**src/rtl/ext_port_bridge.sv**
```systemverilog
// Host-side bridge for the CPU external port: a TX FIFO (CPU OUT -> host) and an RX FIFO (host -> CPU IN).
// Optional EXT_PORT_STALL_EN adds cpu_stall back-pressure so that a full TX FIFO never drops a byte.
module ext_port_bridge #(
   parameter int          DEPTH     = 4,
   parameter int          AW        = 2,
   parameter logic [7:0]  EMPTY_VAL = 8'h00
) (
   input  logic          clk,
   input  logic          rst,
   input  logic [7:0]    cpu_ext_out,
   input  logic          cpu_out_stb,
   output logic [7:0]    cpu_ext_in,
   input  logic          cpu_in_stb,
   output logic          cpu_in_empty,
   output logic [7:0]    host_rx_data,
   output logic          host_rx_valid,
   input  logic          host_rx_ready,
   input  logic [7:0]    host_tx_data,
   input  logic          host_tx_valid,
   output logic          host_tx_ready,
   output logic [AW:0]   out_level,
   output logic          ovf_sticky
`ifdef EXT_PORT_STALL_EN
   ,
   output logic          cpu_stall
`endif
);

   localparam logic [AW:0] PTR_ONE = {{AW{1'b0}}, 1'b1};

   logic [7:0]  omem [DEPTH];
   logic [7:0]  imem [DEPTH];

   logic [AW:0] owp_q, owp_d, orp_q, orp_d;
   logic [AW:0] iwp_q, iwp_d, irp_q, irp_d;
   logic        ovf_q, ovf_d;
   logic        rdy_en_q;

   logic        out_full, out_empty, in_full, in_empty;
   logic        o_push, o_pop, i_push, i_pop;

   assign out_empty = (owp_q == orp_q);
   assign out_full  = (owp_q[AW-1:0] == orp_q[AW-1:0]) && (owp_q[AW] != orp_q[AW]);
   assign in_empty  = (iwp_q == irp_q);
   assign in_full   = (iwp_q[AW-1:0] == irp_q[AW-1:0]) && (iwp_q[AW] != irp_q[AW]);

   // Outputs the host sees are functions of registered state only.
   assign host_rx_valid = !out_empty;
   assign host_rx_data  = omem[orp_q[AW-1:0]];
   assign host_tx_ready = rdy_en_q && !in_full;
   assign cpu_in_empty  = in_empty;
   assign cpu_ext_in    = in_empty ? EMPTY_VAL : imem[irp_q[AW-1:0]];
   assign out_level     = owp_q - orp_q;
   assign ovf_sticky    = ovf_q;

   assign o_pop  = host_rx_valid && host_rx_ready;
   // A pop in the same cycle frees the slot, so a push into a full FIFO still lands.
   assign o_push = cpu_out_stb && (!out_full || o_pop);
   assign i_push = host_tx_valid && host_tx_ready;
   assign i_pop  = cpu_in_stb && !in_empty;

`ifdef EXT_PORT_STALL_EN
   assign cpu_stall = out_full && !o_pop;
`endif

   always_comb begin
      owp_d = owp_q;
      orp_d = orp_q;
      iwp_d = iwp_q;
      irp_d = irp_q;
      ovf_d = ovf_q;
      if (o_push) owp_d = owp_q + PTR_ONE;
      if (o_pop)  orp_d = orp_q + PTR_ONE;
      if (i_push) iwp_d = iwp_q + PTR_ONE;
      if (i_pop)  irp_d = irp_q + PTR_ONE;
`ifndef EXT_PORT_STALL_EN
      if (cpu_out_stb && out_full && !o_pop) ovf_d = 1'b1;
`endif
   end

   always_ff @(posedge clk or posedge rst) begin
      if (rst) begin
         owp_q    <= '0;
         orp_q    <= '0;
         iwp_q    <= '0;
         irp_q    <= '0;
         ovf_q    <= 1'b0;
         rdy_en_q <= 1'b0;
      end else begin
         owp_q    <= owp_d;
         orp_q    <= orp_d;
         iwp_q    <= iwp_d;
         irp_q    <= irp_d;
         ovf_q    <= ovf_d;
         rdy_en_q <= 1'b1;
      end
   end

   // Storage needs no reset: the pointers alone define which entries are live.
   always_ff @(posedge clk) begin
      if (o_push) omem[owp_q[AW-1:0]] <= cpu_ext_out;
      if (i_push) imem[iwp_q[AW-1:0]] <= host_tx_data;
   end

endmodule
```
**config.mk**
```make
export PLATFORM = asap7
export DESIGN_NAME = ext_port_bridge
export DESIGN_NICKNAME = d
export VERILOG_FILES = /design/src/rtl/ext_port_bridge.sv
export SDC_FILE = /design/constraint.sdc
export NUM_CORES = 1
export LEC_CHECK = 0
export BUFFER_PORTS_ARGS = -buffer_cell BUFx3_ASAP7_75t_R
export CAP_MARGIN = 20
export CORE_MARGIN = 1.2
export CORE_UTILIZATION = 61
export CORNER = BC
export CTS_CLUSTER_DIAMETER = 8
export DETAILED_ROUTE_END_ITERATION = 8
export PLACE_DENSITY = 0.84
export SKIP_LAST_GASP = 1
export SLEW_MARGIN = 20
export SYNTH_ARGS = -nofsm -noshare
export SYNTH_HDL_FRONTEND = slang
export SYNTH_SLANG_ARGS = --single-unit
```
**constraint.sdc**
```tcl
# times in ps, capacitances in fF
create_clock -name clk -period 273 [get_ports clk]
set_input_delay 13.65 -clock clk [delete_from_list [all_inputs] [get_ports clk]]
set_output_delay 13.65 -clock clk [all_outputs]
set_load 10 [all_outputs]
```
* Word-level counts from Yosys, hierarchy flattened
Memory sizes are Yosys's and may differ from the RTL's. Index checks and enable logic that the tools add are counted.
Operators by class: add/sub/neg operators 5, multiply operators 0, div/mod/pow operators 0, magnitude comparators 0, equal/unequal tests 6, shift-type cells 0, mux-type cells 5, bitwise logic cells 0, reduce and logical (&&, ||, !) cells 15
Operator list (count):
- 3-bit by 1-bit adder with 3-bit output, second input constant | 4
- 1-bit logical AND | 9
- 8-bit two-way mux | 1
- 3-bit equality test | 2
- 1-bit zero test | 5
- 2-bit equality test | 2
- 1-bit two-way mux | 4
- 3-bit subtractor | 1
- 1-bit inequality test | 2
- 1-bit logical OR | 1
Word-level totals: register bits after elaboration 14, latch bits 0, bits in writable memories 64, bits in read-only memories 0, input bits 22, output and inout port bits 23, logic and storage cells 39, memories kept 2
Memory list:
- imem | words 4, bits a word 8, read ports 1, clocked after memory_dff 0, wr ports 1, line 32 | logic [7:0] imem [DEPTH];
- omem | words 4, bits a word 8, read ports 1, clocked after memory_dff 0, wr ports 1, line 31 | logic [7:0] omem [DEPTH];

* Logic depth before layout (Yosys ltp)
Gate-level depths: netlist of the first run.
depth in word-level cells 7, gate-level depth with buffers 8, gate-level depth less buffers 5

* Worst setup path after synthesis of the first run
OpenSTA, ideal clock, no wires.
path type register -> register, start register owp_q[0], end register orp_q[1], library setup time 14.7 ps, arrival time 190.3 ps, required time 258.3 ps, path slack 68.0 ps, cell stages (with the launch flop) 7, path buffers 1, clock period less this slack 205.0 ps, cell sequence DFFASRHQNx1 -> XNOR2x1 -> INVx3 -> OR3x1 -> BUFx2 -> AND3x1 -> XNOR2x2
On the way: longest elaborated chain between the ends 3
Ends and longest elaborated chain:
- start, declared | line 34 | logic [AW:0] owp_q, owp_d, orp_q, orp_d;
- start signal, assigned | line 90 | owp_q <= owp_d;
- 3-bit equality test | line 42 | assign out_empty = (owp_q == orp_q);
- 1-bit zero test | line 48 | assign host_rx_valid = !out_empty;
- named net host_rx_valid | line 16 | output logic host_rx_valid,
- 1-bit logical AND | line 56 | assign o_pop = host_rx_valid && host_rx_ready;
- end signal, assigned | line 91 | orp_q <= orp_d;
- end, declared | line 34
The timed path passes the listed nets, and every way through them passes these cells. A chain may end at the register's enable or synchronous reset.

* Final worst setup path of the first run
start register iwp_q[0], end output port cpu_ext_in[4]
On the way: longest elaborated chain between the ends 2
Ends and longest elaborated chain:
- start, declared | line 35 | logic [AW:0] iwp_q, iwp_d, irp_q, irp_d;
- start signal, assigned | line 92 | iwp_q <= iwp_d;
- 3-bit equality test | line 44 | assign in_empty = (iwp_q == irp_q);
- 8-bit two-way mux | line 52 | assign cpu_ext_in = in_empty ? EMPTY_VAL : imem[irp_q[AW-1:0]];
- end, declared | line 12 | output logic [7:0] cpu_ext_in,
No other way between the ends.

==> results of run 1 <==
==> cell type report <==
type | count | area [um^2]
clock buffer | 11 | 1.531
clock inverter | 5 | 0.5395
fill | 428 | 21.21
inverter | 64 | 2.843
multi-input combinational | 245 | 25.79
sequential | 78 | 23.97
tap | 68 | 1.983
tie | 15 | 0.6561
timing repair buffer | 103 | 8.223
==> tightest hold or removal path, delay by kind of cell <==
kind | cells | cell delay, ps
buffers and inverters | 3 | 36
AOI/OAI and AO/OA | 1 | 15
==> registers in the layout (all words and copies together) (netlist names) <==
| signal | cells |
|---|---|
| irp_q | 3 |
| imem | 32 |
| owp_q | 3 |
| orp_q | 3 |
| ovf_sticky | 1 |
| rdy_en_q | 1 |
| omem | 32 |
| iwp_q | 3 |
==> what timing repair did <==
item | 4_1_cts | 5_1_grt
setup buffers | 0 | 0
endpoints found under the setup margin | 0 | 10
gates resized for setup | 0 | 1
endpoints found under the hold margin | 87 | 13
hold buffers | 45 | 9
==> per-layer routing <==
layer  vias up  wire length [um]  share of wire, %  GRT usage [%]
M7           -                 0                 0              0
M6           0                 0                 0              0
M5           0                24               2.2          2.526
M4          26               117                11          2.820
M3         275               565                53          20.89
M2        2215               361                34          19.85
M1        1603                 -                 -              -
==> final timing paths <==
check,cells after the start,end,slack [ps]
min in group asynchronous,5,irp_q[2],10
min reg2reg,2,imem[3][7],44
max in group asynchronous,6,irp_q[1],213
max,4,cpu_ext_in[4],11
min,4,omem[1][6],1
max reg2reg,4,owp_q[2],40
==> stage by stage <==
step	std cells	utilization, %
global placement	519	68.61
floorplan	428	-
global route	589	75.55
CTS	580	74.77
finish	589	75.55
detailed placement	519	68.61
==> cell families after synthesis <==
family	after synthesis	share of synthesized area, %
flip-flops	78	43.56
XOR/XNOR	18	5.326
other	1	0.07949
AND/OR/NAND/NOR	93	15.50
AO/OA/AOI/OAI	133	25.68
buffers and inverters	90	9.486
adder cells (fa/ha/maj)	1	0.3710
==> Yosys cell counts (all sizes together) <==
master     instances  area, um^2
XNOR2             12       1.939
AND2              11      0.9623
FA                 1      0.2041
AND4               3      0.3062
AO32              32       3.732
OA21              17       1.735
BUF               26       2.391
DFFASRHQN         14       5.307
OR4                5      0.5249
AO21              41       3.645
OA211             24       2.799
OAI21              1      0.1166
NOR3               1      0.2916
AND3              14       1.225
NAND2             27       2.420
AOI21             18       2.100
TIEHI              1     0.04374
OR3               15       1.312
DFFHQN            64       18.66
INV               64       2.829
NOR2              17       1.487
XOR2               6      0.9914
==> cells in the final DEF, fill, tap and decap left out, drive strengths merged <==
cell type / synthesis / final
AND4: 3 / 3
INV: 64 / 69
AO32: 32 / 32
AND2: 11 / 11
OAI21: 1 / 1
OR4: 5 / 5
NOR3: 1 / 1
OR3: 15 / 15
XOR2: 6 / 6
NAND2: 27 / 27
OA21: 17 / 17
AND3: 14 / 14
DFFASRHQN: 14 / 14
DFFHQN: 64 / 64
XNOR2: 12 / 12
AOI21: 18 / 18
NOR2: 17 / 17
FA: 1 / 1
TIEHI: 1 / 15
OA211: 24 / 24
BUF: 26 / 114
AO21: 41 / 41
==> metrics, run 1 <==
worst setup margin=10.82 ps; num rows=34; Non-Filler Cell Area, Final=65.54 um^2; fin crit period=262.2 ps; Hold Startpoint=cpu_ext_out[6]; Vias per Instance=6.993; largest net degree at the start of global routing=36; Max-slew headroom=72.01%; synthesized area=55.03 um^2; IO Pins=45; YS warnings=1; Post-Syn Instances=414; delay-heaviest family, CP=flip-flops; setup violators final=0; Clock Tree Buf Depth=2; Area Overhead vs Synth=19.10%; cells along the critical path=XOR2x1, OR3x1, OA21x2, BUFx3; number of diodes=0; DRT iter0 DRCs=132; HP Class=in -> reg; grt total ovfl=0; router iterations before antenna repair=4; CTS tree=built; crit path max fanout=12; Syn Area/Cell=0.1329 um^2; crit path buf inv count=1; Netlist cell types=31; Clk Latency, worst-skew pair=50 ps; critical path's largest stage delay=70 ps; Max Clock Freq=3.814 GHz; Die H=11.90 um; CTS Buf Count=9; PortBufs=44; Final TNS setup=0 ps; vias in the first global route=3801; Critical Path Start=iwp_q[0]; sequential fraction of the synthesis area=43.56%; overall die width=11.90 um; DRC errors left=0; post-place setup slack=47.81 ps; crit end category=output pin; wire per inst=1.815 um; fin nets=539; Root Buffer=BUFx2; area of the die=141.5 um^2; final antenna-violating net count=0; core area=86.75 um^2; flops & latches, synth=78; Worst-path clk slew=33 ps; clk_skew=4.481 ps; DP HPWL=686.9 um; Worst Path Required=259 ps; status=finished, final reports clean; GRT Total Usage=9.519%; Vias=4119; post-route clock period utilization=96.04%; worst hold margin=1.192 ps; starting density of the core=63.43%; critical path class=reg -> out; CP Launch Type=flip-flop; Critical Path AT=249 ps; worst flop-to-flop path startpoint=orp_q[0]; gpl congestion=0.5364; RSZ-0062 raised after global routing=no; Final Routed Wirelength=1.069 mm; Placed Area=59.52 um^2; MaxCap Viol Count=0; CTS Sinks=78; endpoints failing hold=0; Worst-Margin Slew=89.57 ps; Slew Limit Fails=0; H-tree depth=3; share of cells above drive strength 1=37.43%; first-pass GRT wire length=1.724 mm; critical path's slowest cell=DFFASRHQNx1
Power of run 1 is left out: the tool's default activity adds up to more than one toggle a clock period on the data nets, which glitch-free logic cannot reach.
==> inputs of run 2 (changes only) <==
--- a/config.mk
+++ b/config.mk
@@ -5,14 +5,14 @@
 export SDC_FILE = /design/constraint.sdc
 export NUM_CORES = 1
 export LEC_CHECK = 0
+export ABC_AREA = 1
 export BUFFER_PORTS_ARGS = -buffer_cell BUFx3_ASAP7_75t_R
-export CAP_MARGIN = 20
 export CORE_MARGIN = 1.2
 export CORE_UTILIZATION = 61
 export CORNER = BC
 export CTS_CLUSTER_DIAMETER = 8
 export DETAILED_ROUTE_END_ITERATION = 8
-export PLACE_DENSITY = 0.84
+export PLACE_DENSITY = 0.83
 export SKIP_LAST_GASP = 1
 export SLEW_MARGIN = 20
 export SYNTH_ARGS = -nofsm -noshare
==> run 2 against run 1 <==
Effect of this change:
- core utilization down 1.8 points
- cell count increased by 16%
- global-route usage is 0.24 points lower
- sequential share of layout area fell by 5.0 points
- synthesized cell count increased by 23%
- synthesized area rose by 20%
- wire length is 12% higher
- largest cell class unchanged
==> metrics, run 2 <==
status=finished, final reports clean (unchanged); vias in the first global route=4285 (was 3801); Tot Pwr=3.560 mW; CTS tree=built (unchanged); worst setup margin=22.37 ps (was 10.82 ps); DRT M2 WL=474 um (was 361 um); Die H=12.79 um (was 11.90 um); Synth top area share=28.35% (was 33.92%); fin crit period=250.6 ps (was 262.2 ps); worst flop-to-flop path startpoint=owp_q[0] (was orp_q[0]); Vias per Instance=6.578 (was 6.993); Worst Path Required=259 ps (about the same); Slew Limit Fails=0 (unchanged); CP Launch Type=flip-flop (unchanged); YS warnings=1 (unchanged); Non-Filler Cell Area, Final=76.03 um^2 (was 65.54 um^2); Max Clock Freq=3.990 GHz (was 3.814 GHz); grt total ovfl=0 (unchanged); predominant post-synthesis flop cell=DFFHQNx1 (unchanged); wire per inst=1.755 um (was 1.815 um); Final TNS setup=0 ps (unchanged); crit path max fanout=17 (was 12); H-tree depth=3 (unchanged); final antenna-violating net count=0 (unchanged); area of the die=163.5 um^2 (was 141.5 um^2); reg-to-reg slack, setup=50 ps (was 40 ps); num rows=37 (was 34); router iterations before antenna repair=3 (was 4); GRT Total Usage=9.281% (was 9.519%); DRC errors left=0 (unchanged); VDD IR max=19540 uV; starting density of the core=63.89% (was 63.43%); Area Overhead vs Synth=15.50% (was 19.10%); most area-consuming cells after synthesis=DFFHQNx1 28%, OAI21x1 18%, DFFASRHQNx1 8.1%, NAND3x1 7.8%, NAND2x1 6.4% (was DFFHQNx1 34%, DFFASRHQNx1 9.6%, AO32x1 6.8%, AO21x1 5.9%, OA211x2 5.1%); critical path's slowest cell=DFFASRHQNx1 (unchanged); Clk Latency, worst-skew pair=49 ps (was 50 ps); first-pass GRT wire length=1.988 mm (was 1.724 mm); core area=103.0 um^2 (was 86.75 um^2); crit end category=output pin (unchanged); IO Pins=45 (unchanged); gpl congestion=0.5569 (was 0.5364); Root Buffer=BUFx2 (unchanged); post-placement cell count=625 (was 519); Post-Layout Cell Count=682 (was 589); critical path class=reg -> out (unchanged); RSZ-0062 raised after global routing=no (unchanged); Clock Tree Buf Depth=2 (unchanged); HP Class=in -> async (was in -> reg); Vias=4486 (was 4119); Critical Path AT=237 ps (was 249 ps); share of cells above drive strength 1=31.25% (was 37.43%); reported leakage power=42.37 nW; critical path's largest stage delay=53 ps (was 70 ps); Netlist cell types=23 (was 31); Max-slew headroom=72.39% (was 72.01%); M4 WL=107 um (was 117 um); Syn Area/Cell=0.1288 um^2 (was 0.1329 um^2); endpoints failing hold=0 (unchanged); PortBufs=44 (unchanged); worst hold margin=1.620 ps (was 1.192 ps); sequential fraction of the synthesis area=36.41% (was 43.56%); ys async rst share=17.95% (unchanged); number of diodes=0 (unchanged); most common cell in the netlist=OAI21x1 (was DFFHQNx1); Worst-path clk slew=31 ps (was 33 ps); Placed Area=71.00 um^2 (was 59.52 um^2); CTS Buf Count=9 (unchanged); PwrDens=46820 nW/um^2; largest net degree at the start of global routing=36 (unchanged); most used cell, CP=OA21x2; post-route clock period utilization=91.81% (was 96.04%); Finished Core Util=73.79% (was 75.55%); Final Routed Wirelength=1.197 mm (was 1.069 mm); flops & latches, synth=78 (unchanged); setup violators final=0 (unchanged); Setup Buffers After CTS=0 (unchanged); clk_skew=4.824 ps (was 4.481 ps); most frequent cells in the layout=103 x OAI21x1, 93 x INVx1, 64 x DFFHQNx1 (was 64 x DFFHQNx1, 63 x BUFx2, 62 x INVx1); CTS Sinks=78 (unchanged); overall die width=12.79 um (was 11.90 um); cells along the critical path=BUFx3, INVx2, OA21x2, OA21x2, OA21x2, BUFx3 (was XOR2x1, OR3x1, OA21x2, BUFx3); cell taking the most area after synthesis=DFFHQNx1 (unchanged); DP HPWL=853.5 um (was 686.9 um); FF-to-FF End=omem[3][4] (was owp_q[2]); commonest non-fill, non-tap cell in the layout=OAI21x1 (was DFFHQNx1); DRT iter0 DRCs=83 (was 132); synthesized area=65.83 um^2 (was 55.03 um^2); filler cell count=522 (was 428); Post-Syn Instances=511 (was 414); post-place setup slack=52.58 ps (was 47.81 ps); fin nets=626 (was 539); routed wl M3=584 um (was 565 um); Post-synth top cells=103 x OAI21x1, 94 x INVx1, 64 x DFFHQNx1, 48 x NAND2x1, 40 x OA21x2 (was 64 x DFFHQNx1, 63 x INVx1, 37 x AO21x1, 32 x AO32x1, 26 x NAND2x1); Worst-Margin Slew=88.35 ps (was 89.57 ps); MaxCap Viol Count=0 (unchanged); Reg2Reg Depth=7 (was 4)
[run 2: changes by cell type after synthesis, sizes merged, moves of 15 or more]
cell | previous run | this run
INV | 64 | 96
NAND2 | 27 | 55
AOI21 | 18 | 2
OA21 | 17 | 40
NAND3 | 0 | 32
OAI21 | 1 | 103
OR3 | 15 | 0
OA211 | 24 | 0
AO32 | 32 | 0
[run 2: worst max path at each step]
| stage | to | startpoint | cells after the start |
|---|---|---|---|
| after detailed placement | owp_q[0] | owp_q[0] | 6 |
| final | cpu_ext_in[1] | irp_q[0] | 6 |
| after global placement | owp_q[0] | owp_q[0] | 6 |
| after floorplan | irp_q[0] | iwp_q[1] | 7 |
| after CTS | cpu_ext_in[3] | irp_q[0] | 6 |
| after global routing | cpu_ext_in[3] | irp_q[0] | 6 |
[run 2: area by class of cell]
class	count	area (um^2)	area share [%]
clock buffers	14	1.837	2.416
clock inverters	2	0.1895	0.2493
inverters	96	4.272	5.618
multi-input cells	306	34.83	45.81
flip-flops and latches	78	23.97	31.52
well taps	74	2.158	2.838
tie cells	15	0.6561	0.8629
repair buffers	97	8.121	10.68
[run 2: report_power, final]
group	switching (mW)	internal [mW]	leakage, nW
registers	0.122	0.805	11.7
clock network	0.161	0.169	1.67
logic	1.44	0.866	29.0
total	1.72	1.84	42.4
[run 2: critical path: cells and delay by family (launching register included)]
family | cells | cell delay (ps)
buffers and inverters | 3 | 73
DFF | 1 | 53
AOI/OAI and AO/OA | 3 | 55
[run 2: kinds of logic after synthesis]
kind of cell             count (synthesis)  synth area share (%)
flip-flops                              78                 36.41
other                                    1               0.06645
buffers and inverters                  126                 10.61
XOR/XNOR                                19                 4.629
AO/OA/AOI/OAI                          180                 29.46
AND/OR/NAND/NOR                        106                 18.52
adder cells (fa/ha/maj)                  1                0.3101
[run 2: timing repair]
item / CTS / global route
hold buffers: 40 / 1
gates resized for setup: 0 / 1
setup endpoints to repair: 0 / 8
hold endpoints to repair: 86 / 1
[run 2: per-layer routing]
metal / vias up / track usage (%) / share of wire, %
M7: - / 0 / 0
M6: 0 / 0 / 0
M5: 0 / 2.091 / 2.6
M4: 34 / 2.418 / 8.9
M3: 227 / 17.95 / 49
M2: 2437 / 22.84 / 40
M1: 1788 / - / -
Power figures use the tool's default switching activity.
==> inputs of run 3 (changes only) <==
--- a/config.mk
+++ b/config.mk
@@ -12,8 +12,8 @@
 export CORNER = BC
 export CTS_CLUSTER_DIAMETER = 8
 export DETAILED_ROUTE_END_ITERATION = 8
+export MAX_ROUTING_LAYER = M5
 export PLACE_DENSITY = 0.83
-export SKIP_LAST_GASP = 1
 export SLEW_MARGIN = 20
 export SYNTH_ARGS = -nofsm -noshare
 export SYNTH_HDL_FRONTEND = slang
==> run 3 against run 2 <==
Effect of this change:
- critical path depth did not move
- non-clock buffer count up 2
- setup slack got worse by 1.7 ps
- wire length fell by 2.6%
- global-route usage is 2.5 points higher
- clock power is 17% higher
- maximum frequency shrank 0.69%
==> metrics, run 3 (synthesis results as in run 2) <==
VDD IR max=21300 uV (was 19540 uV); vias in the first global route=4134 (was 4285); critical path's slowest cell=DFFASRHQNx1 (unchanged); HP Class=in -> reg (was in -> async); Die H=12.79 um (unchanged); number of diodes=0 (unchanged); RSZ-0062 raised after global routing=no (unchanged); MaxCap Viol Count=0 (unchanged); area of the multi-input gates=34.83 um^2 (unchanged); Logic pwr share=63.6% (was 64.7%); first-pass GRT wire length=1.929 mm (was 1.988 mm); cells along the critical path=BUFx3, INVx2, OA21x2, OA21x2, OA21x2, BUFx3 (unchanged); CP Launch Type=flip-flop (unchanged); status=finished, final reports clean (unchanged); overall die width=12.79 um (unchanged); Clock Tree Buf Depth=2 (unchanged); Area Overhead vs Synth=16.32% (was 15.50%); power share of the sequential group=25.7% (was 26.1%); reg-to-reg slack, setup=50 ps (about the same); FF/Latch Area=23.97 um^2 (unchanged); critical path class=reg -> out (unchanged); Worst-Margin Slew=82.38 ps (was 88.35 ps); clock network power share=10.7% (was 9.3%); Slew Limit Fails=0 (unchanged); Sw Ratio=47.94% (was 48.30%); CTS tree=built (unchanged); commonest non-fill, non-tap cell in the layout=OAI21x1 (unchanged); Final TNS setup=0 ps (unchanged); starting density of the core=63.89% (unchanged); setup violators final=0 (unchanged); CTS Sinks=78 (unchanged); H-tree depth=3 (unchanged); area of the die=163.5 um^2 (unchanged); delay-heaviest family, CP=buffers and inverters (unchanged); CTS Buf Count=9 (unchanged); crit path max fanout=17 (unchanged); grt total ovfl=0 (unchanged); most frequent cells in the layout=103 x OAI21x1, 93 x INVx1, 64 x DFFHQNx1 (unchanged); PortBufs=44 (unchanged); filler cell count=535 (was 522); critical path's largest stage delay=53 ps (about the same); DRT iter0 DRCs=74 (was 83); Clk Latency, worst-skew pair=50 ps (was 49 ps); largest net degree at the start of global routing=36 (unchanged); num rows=37 (unchanged); post-place setup slack=53.00 ps (was 52.58 ps); Critical Path AT=239 ps (was 237 ps); wire per inst=1.705 um (was 1.755 um); reported leakage power=42.95 nW (was 42.37 nW); DRC errors left=0 (unchanged); PwrDens=47140 nW/um^2 (was 46820 nW/um^2); internal power consumption=1.879 mW (was 1.841 mW); share of cells above drive strength 1=31.48% (was 31.25%); crit path buf inv count=3 (unchanged); Worst Path Required=259 ps (about the same); worst setup margin=20.63 ps (was 22.37 ps); Root Buffer=BUFx2 (unchanged); Max Clock Freq=3.962 GHz (was 3.990 GHz); fin nets=628 (was 626); P_sw=1.730 mW (was 1.719 mW); IO Pins=45 (unchanged); Vias=4513 (was 4486); gpl congestion=0.6074 (was 0.5569); endpoints failing hold=0 (unchanged); most used cell, CP=OA21x2 (unchanged); Vias per Instance=6.598 (was 6.578); post-route clock period utilization=92.44% (was 91.81%); crit end category=output pin (unchanged); final antenna-violating net count=0 (unchanged); clk_skew=4.657 ps (was 4.824 ps); fin crit period=252.4 ps (was 250.6 ps); router iterations before antenna repair=3 (unchanged); core area=103.0 um^2 (unchanged); Final Routed Wirelength=1.166 mm (was 1.197 mm); Worst-path clk slew=34 ps (was 31 ps); GRT Total Usage=11.75% (was 9.281%); Finished Core Util=74.32% (was 73.79%); DP HPWL=839.6 um (was 853.5 um); Max-slew headroom=74.26% (was 72.39%)
==> run 3: routing by layer <==
| metal | part of all wire (%) | wire (um) | GRT usage, % | up-vias |
|---|---|---|---|---|
| M1 | - | - | - | 1792 |
| M2 | 40 | 469 | 22.14 | 2426 |
| M3 | 48 | 554 | 17.27 | 253 |
| M4 | 9.6 | 112 | 2.225 | 42 |
| M5 | 2.5 | 29 | 2.514 | 0 |
| M6 | 0 | 0 | - | 0 |
| M7 | 0 | 0 | - | - |
==> run 3: worst register-to-register path, stage by stage, from the launching register on <==
cell	delay [ps]
DFFASRHQNx1	53
BUFx3	24
XOR2x2	27
NOR2x1	8
AOI21x1	15
NAND2x2	8
BUFx6f	20
XOR2x2	55
==> run 3: final cells by class <==
type / count / share of cell area (%)
Timing Repair Buffer: 99 / 10.80
Multi-Input combinational cell: 306 / 45.49
Sequential cell: 78 / 31.30
Inverter: 96 / 5.579
Tie cell: 15 / 0.8568
Tap cell: 74 / 2.818
Clock inverter: 4 / 0.5903
Clock buffer: 12 / 2.570
==> run 3: stage by stage <==
stage                     power, mW  std cells  cell area [um^2]  hold WS, ps
after floorplan               2.901        525             66.44        15.99
after global placement        3.210        625             71.00        30.21
after detailed placement      3.236        625             71.00        30.67
after CTS                     3.625        684             76.57        1.558
after global routing          3.719        684             76.57        1.452
final                         3.610        684             76.57        2.170
==> run 3: power groups by stage <==
stage | Clock [mW] | Combinational, mW | Sequential [mW]
final | 0.386 | 2.30 | 0.927
after global routing | 0.401 | 2.38 | 0.939
after CTS | 0.388 | 2.31 | 0.928
after detailed placement | 0 | 2.29 | 0.947
after global placement | 0 | 2.27 | 0.943
after floorplan | 0 | 1.98 | 0.921
==> run 3: path summary, 6_finish.rpt <==
kind	startpoint	endpoint	cells after the start
setup / recovery	irp_q[0]	cpu_ext_in[1]	6
setup reg to reg	irp_q[0]	iwp_q[0]	7
min in group asynchronous	rst	orp_q[2]	5
max in group asynchronous	rst	irp_q[2]	6
hold reg to reg	omem[3][3]	omem[3][3]	3
hold / removal	host_rx_ready	orp_q[2]	5
==> run 3: what timing repair did <==
action,CTS,global route
hold endpoints to repair,87,0
setup buffers,0,0
endpoints found under the setup margin,5,0
resized for setup,1,0
hold buffers,43,0
